File: config.mk
export PLATFORM = ihp-sg13g2
export DESIGN_NAME = dmem_arbiter_flat
export DESIGN_NICKNAME = d
export VERILOG_FILES = /design/src/rtl/cpu_pkg.sv /design/src/rtl/dmem_arbiter_if.sv /design/src/rtl/dmem_wbuf.sv /design/src/rtl/dmem_arbiter.sv /design/src/flat_wrapper.sv
export SDC_FILE = /design/constraint.sdc
export NUM_CORES = 1
export LEC_CHECK = 0
export ABC_AREA = 1
export BUFFER_PORTS_ARGS = -buffer_cell sg13g2_buf_2
export CAP_MARGIN = 10
export CORE_MARGIN = 17
export CORE_UTILIZATION = 48
export CTS_CLUSTER_DIAMETER = 100
export DETAILED_ROUTE_END_ITERATION = 7
export GPL_ROUTABILITY_DRIVEN = 0
export PLACE_DENSITY = 0.77
export SYNTH_ARGS = -nofsm -noshare
export SYNTH_HDL_FRONTEND = slang
export SYNTH_SLANG_ARGS = --single-unit
File: constraint.sdc
create_clock -name clk -period 1.2 [get_ports clk]
set_input_delay 0.06 -clock clk [delete_from_list [all_inputs] [get_ports clk]]
set_output_delay 0.06 -clock clk [all_outputs]
set_load 0.02 [all_outputs]
File: src/rtl/cpu_pkg.sv
// Shared types and defaults for the data-memory arbiter and its write buffer.
package cpu_pkg;

  localparam int unsigned ADDR_WIDTH_DEF   = 16;
  localparam int unsigned DATA_WIDTH_DEF   = 16;
  localparam int unsigned STARVE_LIMIT_DEF = 4;

  // Operation issued on the SRAM port at the most recent edge.
  typedef enum logic [1:0] {
    IDLE  = 2'd0,
    READ  = 2'd1,
    WRITE = 2'd2,
    FWD   = 2'd3
  } port_op_e;

  // Bits needed to count from 0 up to and including limit.
  function automatic int unsigned age_width(input int unsigned limit);
    return (limit < 1) ? 1 : $clog2(limit + 1);
  endfunction

endpackage

File: src/rtl/dmem_arbiter_if.sv
// Pipeline-side read/write handshakes plus the single-port SRAM bus.
// slave: the arbiter. master: the pipeline stages and SRAM around it.
interface dmem_arbiter_if
  import cpu_pkg::*;
#(
  parameter int unsigned ADDR_WIDTH = ADDR_WIDTH_DEF,
  parameter int unsigned DATA_WIDTH = DATA_WIDTH_DEF
);

  logic                  rd_req;
  logic [ADDR_WIDTH-1:0] rd_addr;
  logic                  rd_gnt;
  logic                  rd_valid;
  logic [DATA_WIDTH-1:0] rd_data;

  logic                  wr_req;
  logic [ADDR_WIDTH-1:0] wr_addr;
  logic [DATA_WIDTH-1:0] wr_data;
  logic                  wr_gnt;

  logic [ADDR_WIDTH-1:0] mem_addr;
  logic [DATA_WIDTH-1:0] mem_data_out;
  logic                  mem_we_n;
  logic [DATA_WIDTH-1:0] mem_data_in;

  modport slave (
    input  rd_req, rd_addr, wr_req, wr_addr, wr_data, mem_data_in,
    output rd_gnt, rd_valid, rd_data, wr_gnt, mem_addr, mem_data_out, mem_we_n
  );

  modport master (
    output rd_req, rd_addr, wr_req, wr_addr, wr_data, mem_data_in,
    input  rd_gnt, rd_valid, rd_data, wr_gnt, mem_addr, mem_data_out, mem_we_n
  );

endinterface

File: src/rtl/dmem_wbuf.sv
// Single-entry write buffer with a saturating age counter.
// A load always starts a fresh entry at age 0; load wins over drain because the
// arbiter only loads when the slot is empty or being drained in the same cycle.
module dmem_wbuf
  import cpu_pkg::*;
#(
  parameter int unsigned ADDR_WIDTH   = ADDR_WIDTH_DEF,
  parameter int unsigned DATA_WIDTH   = DATA_WIDTH_DEF,
  parameter int unsigned STARVE_LIMIT = STARVE_LIMIT_DEF
) (
  input  logic                  clk,
  input  logic                  reset,
  input  logic                  load_i,
  input  logic                  drain_i,
  input  logic [ADDR_WIDTH-1:0] addr_i,
  input  logic [DATA_WIDTH-1:0] data_i,
  output logic                  valid_o,
  output logic [ADDR_WIDTH-1:0] addr_o,
  output logic [DATA_WIDTH-1:0] data_o,
  output logic                  starved_o
);

  localparam int unsigned      AGE_W   = age_width(STARVE_LIMIT);
  localparam logic [AGE_W-1:0] AGE_MAX = AGE_W'(STARVE_LIMIT);

  logic                  valid_q, valid_d;
  logic [ADDR_WIDTH-1:0] addr_q, addr_d;
  logic [DATA_WIDTH-1:0] data_q, data_d;
  logic [AGE_W-1:0]      age_q, age_d;

  // Next entry contents: load, drain, or age the waiting write.
  always_comb begin
    valid_d = valid_q;
    addr_d  = addr_q;
    data_d  = data_q;
    age_d   = age_q;
    if (load_i) begin
      valid_d = 1'b1;
      addr_d  = addr_i;
      data_d  = data_i;
      age_d   = '0;
    end else if (drain_i) begin
      valid_d = 1'b0;
      age_d   = '0;
    end else if (valid_q && (age_q < AGE_MAX)) begin
      age_d = age_q + AGE_W'(1);
    end
  end

  // Entry registers; reset discards any buffered write.
  always_ff @(posedge clk) begin
    if (reset) begin
      valid_q <= 1'b0;
      addr_q  <= '0;
      data_q  <= '0;
      age_q   <= '0;
    end else begin
      valid_q <= valid_d;
      addr_q  <= addr_d;
      data_q  <= data_d;
      age_q   <= age_d;
    end
  end

  assign valid_o   = valid_q;
  assign addr_o    = addr_q;
  assign data_o    = data_q;
  assign starved_o = valid_q && (age_q >= AGE_MAX);

endmodule

File: src/rtl/dmem_arbiter.sv
// Data-memory arbiter: operand-fetch reads vs. buffered writeback writes on one
// single-port SRAM. Reads go straight through unless the buffered write must
// drain; writes park in a one-entry buffer and drain on idle read cycles, on
// starvation, on a new write, or on an address hazard.
// Optional build macro DMEM_ARB_BYPASS_EN: reads that hit the buffered write
// (or a same-cycle write) are served from the arbiter without touching SRAM.
//
// op_q   | meaning
// IDLE   | no SRAM access issued at the last edge
// READ   | SRAM read issued; capture mem_data_in at the next edge
// WRITE  | buffered write driven onto SRAM (mem_we_n low this cycle)
// FWD    | read served from forwarded write data; no SRAM access
module dmem_arbiter
  import cpu_pkg::*;
#(
  parameter int unsigned ADDR_WIDTH   = ADDR_WIDTH_DEF,
  parameter int unsigned DATA_WIDTH   = DATA_WIDTH_DEF,
  parameter int unsigned STARVE_LIMIT = STARVE_LIMIT_DEF
) (
  input logic           clk,
  input logic           reset,
  dmem_arbiter_if.slave bus
);

  logic                  wb_valid;
  logic [ADDR_WIDTH-1:0] wb_addr;
  logic [DATA_WIDTH-1:0] wb_data;
  logic                  wb_starved;

  logic                  hit_buf;
  logic                  hit_wr;
  logic                  drain;
  logic                  rd_gnt;
  logic                  wr_gnt;
  logic                  fwd_sel;
  logic [DATA_WIDTH-1:0] fwd_data;

  port_op_e              op_q;
  logic                  rd_valid_q;
  logic [DATA_WIDTH-1:0] rd_data_q;
  logic [DATA_WIDTH-1:0] fwd_data_q;
  logic [ADDR_WIDTH-1:0] mem_addr_q;
  logic [DATA_WIDTH-1:0] mem_data_q;
  logic                  mem_we_n_q;

  dmem_wbuf #(
    .ADDR_WIDTH  (ADDR_WIDTH),
    .DATA_WIDTH  (DATA_WIDTH),
    .STARVE_LIMIT(STARVE_LIMIT)
  ) u_wbuf (
    .clk      (clk),
    .reset    (reset),
    .load_i   (wr_gnt),
    .drain_i  (drain),
    .addr_i   (bus.wr_addr),
    .data_i   (bus.wr_data),
    .valid_o  (wb_valid),
    .addr_o   (wb_addr),
    .data_o   (wb_data),
    .starved_o(wb_starved)
  );

  // Arbitration: drain has priority over reads; a full buffer never blocks a
  // write because a pending write always forces the drain.
  always_comb begin
    hit_buf = wb_valid && (bus.rd_addr == wb_addr);
    hit_wr  = bus.wr_req && (bus.rd_addr == bus.wr_addr);
`ifdef DMEM_ARB_BYPASS_EN
    drain    = !reset && wb_valid &&
               (!bus.rd_req || wb_starved || bus.wr_req);
    wr_gnt   = !reset && bus.wr_req && (!wb_valid || drain);
    rd_gnt   = !reset && bus.rd_req && !drain;
    // A granted read with wr_req high implies an empty buffer, so the
    // same-cycle write is the youngest copy of that address.
    fwd_sel  = hit_wr || hit_buf;
    fwd_data = hit_wr ? bus.wr_data : wb_data;
`else
    drain    = !reset && wb_valid &&
               (!bus.rd_req || wb_starved || bus.wr_req || hit_buf);
    wr_gnt   = !reset && bus.wr_req && (!wb_valid || drain);
    // A read to the address being written this cycle waits until that write
    // has reached SRAM.
    rd_gnt   = !reset && bus.rd_req && !drain && !(hit_wr && wr_gnt);
    fwd_sel  = 1'b0;
    fwd_data = '0;
`endif
  end

  // Port FSM: issue one SRAM operation per edge and return read data one
  // edge after its grant.
  always_ff @(posedge clk) begin
    if (reset) begin
      op_q       <= IDLE;
      rd_valid_q <= 1'b0;
      rd_data_q  <= '0;
      fwd_data_q <= '0;
      mem_addr_q <= '0;
      mem_data_q <= '0;
      mem_we_n_q <= 1'b1;
    end else begin
      rd_valid_q <= (op_q == READ) || (op_q == FWD);
      if (op_q == READ) begin
        rd_data_q <= bus.mem_data_in;
      end else if (op_q == FWD) begin
        rd_data_q <= fwd_data_q;
      end
      mem_we_n_q <= 1'b1;
      if (drain) begin
        op_q       <= WRITE;
        mem_addr_q <= wb_addr;
        mem_data_q <= wb_data;
        mem_we_n_q <= 1'b0;
      end else if (rd_gnt && fwd_sel) begin
        op_q       <= FWD;
        fwd_data_q <= fwd_data;
      end else if (rd_gnt) begin
        op_q       <= READ;
        mem_addr_q <= bus.rd_addr;
      end else begin
        op_q <= IDLE;
      end
    end
  end

  assign bus.rd_gnt       = rd_gnt;
  assign bus.wr_gnt       = wr_gnt;
  assign bus.rd_valid     = rd_valid_q;
  assign bus.rd_data      = rd_data_q;
  assign bus.mem_addr     = mem_addr_q;
  assign bus.mem_data_out = mem_data_q;
  assign bus.mem_we_n     = mem_we_n_q;

endmodule

File: src/flat_wrapper.sv
// flat-port wrapper written by rule: the top's interface ports become plain ports
module dmem_arbiter_flat import cpu_pkg::*;
#(
  parameter int unsigned ADDR_WIDTH   = ADDR_WIDTH_DEF,
  parameter int unsigned DATA_WIDTH   = DATA_WIDTH_DEF,
  parameter int unsigned STARVE_LIMIT = STARVE_LIMIT_DEF
)
  (clk, reset, bus_rd_req, bus_rd_addr, bus_wr_req, bus_wr_addr, bus_wr_data, bus_mem_data_in, bus_rd_gnt, bus_rd_valid, bus_rd_data, bus_wr_gnt, bus_mem_addr, bus_mem_data_out, bus_mem_we_n);
  dmem_arbiter_if #(.ADDR_WIDTH(ADDR_WIDTH), .DATA_WIDTH(DATA_WIDTH)) bus_i ();
  input logic clk;
  input logic reset;
  input wire logic [$bits(bus_i.rd_req)-1:0] bus_rd_req;
  input wire logic [$bits(bus_i.rd_addr)-1:0] bus_rd_addr;
  input wire logic [$bits(bus_i.wr_req)-1:0] bus_wr_req;
  input wire logic [$bits(bus_i.wr_addr)-1:0] bus_wr_addr;
  input wire logic [$bits(bus_i.wr_data)-1:0] bus_wr_data;
  input wire logic [$bits(bus_i.mem_data_in)-1:0] bus_mem_data_in;
  output wire logic [$bits(bus_i.rd_gnt)-1:0] bus_rd_gnt;
  output wire logic [$bits(bus_i.rd_valid)-1:0] bus_rd_valid;
  output wire logic [$bits(bus_i.rd_data)-1:0] bus_rd_data;
  output wire logic [$bits(bus_i.wr_gnt)-1:0] bus_wr_gnt;
  output wire logic [$bits(bus_i.mem_addr)-1:0] bus_mem_addr;
  output wire logic [$bits(bus_i.mem_data_out)-1:0] bus_mem_data_out;
  output wire logic [$bits(bus_i.mem_we_n)-1:0] bus_mem_we_n;
  assign bus_i.rd_req = bus_rd_req;
  assign bus_i.rd_addr = bus_rd_addr;
  assign bus_i.wr_req = bus_wr_req;
  assign bus_i.wr_addr = bus_wr_addr;
  assign bus_i.wr_data = bus_wr_data;
  assign bus_i.mem_data_in = bus_mem_data_in;
  assign bus_rd_gnt = bus_i.rd_gnt;
  assign bus_rd_valid = bus_i.rd_valid;
  assign bus_rd_data = bus_i.rd_data;
  assign bus_wr_gnt = bus_i.wr_gnt;
  assign bus_mem_addr = bus_i.mem_addr;
  assign bus_mem_data_out = bus_i.mem_data_out;
  assign bus_mem_we_n = bus_i.mem_we_n;
  dmem_arbiter #(.ADDR_WIDTH(ADDR_WIDTH), .DATA_WIDTH(DATA_WIDTH), .STARVE_LIMIT(STARVE_LIMIT)) u_core (.clk(clk), .reset(reset), .bus(bus_i));
endmodule
==> flow_summary.ini <==
[synth]
yosys_warnings = 1
yosys.area.top_type = dfrbpq_1
synth_cell_types = 22
syn_area_sq_um = 7800
ys_seq_elements = 88
avgSynthCellArea_sq_um = 15.8
synthCells = 495
yosys.area.top_type_share = 0.553
yosys-top-cells-area = dfrbpq_1 (55%), o21ai_1 (9.2%), nand2_1 (5.6%)
yosysSeqAreaShare = 0.553

[layout]
diodes = 0
area_growth_pct = 49.6
final_common_cell = buf_2
layout.cells.most_common_list = buf_2 (124), tiehi (88), dfrbpq_1 (85)
utilization = 0.738
fin_nets = 915
drive_gt1_frac = 0.256

[critical_path]
ff2ff_setup_slack_ps = -200
worst_r2r_path_depth = 14
worstPathMaxFanout = 7
crit_required_ps = 1420
end_kind = flip-flop
timing.rr.end = u_core.bus.mem_addr[11]
critPathArrivalTime_ps = 1620
startpoint_type = flip-flop
critPathKind = flip-flop to flip-flop
reg2reg_from = u_core.u_wbuf.addr_o[12]

[grt]
grt_usage = 0.0937
grt_max_degree = 17
grt_pass1_vias = 4429
antenna_found_initial = 0
grt_overflow = 0
grt_pass1_wl_mm = 28.1

[clock_network]
clkSinkCount = 88
clk_pin_slew_ps = 40
cts_tree = built
cts_max_level = 4
insertion_delay_ps = 340
cts_buffer_depth = 2
clock-root-buffer = buf_4
numCtsBuffers = 17

[pwr]
vdd_drop_max_v = 0.0153
clkPwrFrac = 0.261
p_leak_nw = 348
p_int_mw = 5.62
power_frac_seq = 0.610
combPwrFrac = 0.129
p_total_mw = 6.91
swShare = 0.187
power.density_nw_per_um2 = 593
p_sw_mw = 1.29

[worst_hold_path]
min_from = bus_rd_addr[2]
holdPathStages = 5
min_to = u_core.bus.mem_addr[2]
hold_path_class = primary input to flip-flop

[floorplan]
die_h_um = 161
nWellTaps = 0
design.core.area_sq_um = 15800
die-area_sq_um = 26100
die_x_um = 161
ios = 120
row_count = 33
start_util = 0.493

[sta]
slew_violations = 0
holdWs_ps = 30.1
rsz0062_at_grt = yes
slew_headroom = 0.900
period_share = 1.17
clock.fmax_ghz = 0.713
setup_viol = 38
min_period_ps = 1400
worst_clock_skew_ps = 5.40
tightest_slew_ps = 251
drv_fanout = 1
hold_violations = 0
final.setup.worst_slack_ps = -202

[routing]
drt_first_pass_iters = 4
antenna_left = 0
vias_per_cell = 4.96
drc = 0
wl_per_cell_um = 21.1
wl_mm = 18.0
vias = 4233
drtIter0Drc = 193

[placement]
io_buffers = 119
dpl.hpwl_mm = 13.4

[outcome]
violations = max-fanout violations, negative setup slack
status = finished with violations

[job]
cap_violations = 0
-- kinds of logic after synthesis --
family / after synthesis / share of synthesized area
other cells: 1 / 0.000931
flops: 88 / 0.553
buf+inv: 97 / 0.0838
compound gates: 133 / 0.159
simple gates: 154 / 0.162
xor+xnor: 22 / 0.0410
-- state kept, by name, indices dropped and copies added (netlist names), 2 cells and up --
register                 count
u_core.op_q                  2
u_core.bus.mem_addr         16
u_core.u_wbuf.data_o        16
u_core.u_wbuf.addr_o        16
u_core.bus.rd_data          16
u_core.u_wbuf.age_q          3
u_core.bus.mem_data_out     16
-- timing repair --
item	4_1_cts	5_1_grt
pin swaps	5	19
hold buffers	49	0
gates resized for setup	23	32
setup endpoints to repair	40	39
hold endpoints to repair	49	0
setup buffers	9	9
gates cloned	0	0
-- worst max-delay path by stage --
| stage | from | to | slack, ps | depth (start not counted) |
|---|---|---|---|---|
| finish | u_core.u_wbuf.addr_o[12] | u_core.bus.mem_addr[11] | -200 | 14 |
| detailed placement | u_core.u_wbuf.addr_o[8] | u_core.bus.mem_data_out[13] | -240 | 12 |
| CTS | u_core.u_wbuf.addr_o[12] | bus_rd_gnt | -150 | 12 |
| global route | u_core.u_wbuf.addr_o[12] | u_core.bus.mem_addr[12] | -310 | 14 |
| global placement | u_core.u_wbuf.addr_o[8] | u_core.bus.mem_addr[0] | -160 | 13 |
| floorplan | u_core.u_wbuf.addr_o[5] | u_core.bus.mem_addr[4] | 20 | 12 |
-- routing by layer --
metal,routed length (um),GRT usage
Metal3,7330,0.139
Metal4,849,0.00139
Metal2,9790,0.248
Metal5,17,0
-- power groups by stage --
| stage | logic [mW] | registers [mW] | clock network [mW] |
|---|---|---|---|
| after floorplan | 0.338 | 4.29 | 0 |
| after global placement | 0.684 | 4.25 | 0 |
| after detailed placement | 0.704 | 4.26 | 0 |
| after CTS | 0.829 | 4.22 | 1.84 |
| after global routing | 0.982 | 4.23 | 1.97 |
| final | 0.894 | 4.22 | 1.80 |
-- stage by stage --
| stage | std cells | setup slack (ps) | setup TNS (ps) | area (sq um) |
|---|---|---|---|---|
| 2_1_floorplan | 582 | 19.1 | 0 | 8430 |
| 3_3_place_gp | 764 | -158 | -4380 | 10000 |
| 3_5_place_dp | 764 | -237 | -7100 | 10000 |
| 4_1_cts | 847 | -147 | -3780 | 11400 |
| 5_1_grt | 853 | -309 | -8610 | 11700 |
| 6_report | 853 | -202 | -5600 | 11700 |
-- cells in the mapped netlist (all sizes together) --
cell / count
a21oi: 37
nor3: 8
nor2: 70
xor2: 17
nand3: 4
dfrbpq: 88
buf: 24
tiehi: 1
o21ai: 79
inv: 73
xnor2: 5
nand2b: 6
nand4: 2
nand2: 64
a22oi: 17
-- worst max-delay path, cell delays in order, from the launching register on --
cell and delay, ps:
dfrbpq_2 200, inv_4 30, nand2_1 50, nand2_2 60, nor2_2 60, nand2_2 70
nor2_2 80, nand2_2 90, nand2_2 50, nand3_1 130, buf_1 130, buf_8 100
o21ai_1 120, nor2_2 60, nor2_2 50
-- cell type report --
type | count | area [sq um]
Sequential cell | 88 | 4320
Fill cell | 712 | 4140
Timing Repair Buffer | 270 | 2940
Multi-Input combinational cell | 309 | 2920
Tie cell | 88 | 639
Inverter | 73 | 419
Clock buffer | 17 | 392
Clock inverter | 8 | 43.5
Power figures use the tool's default switching activity.
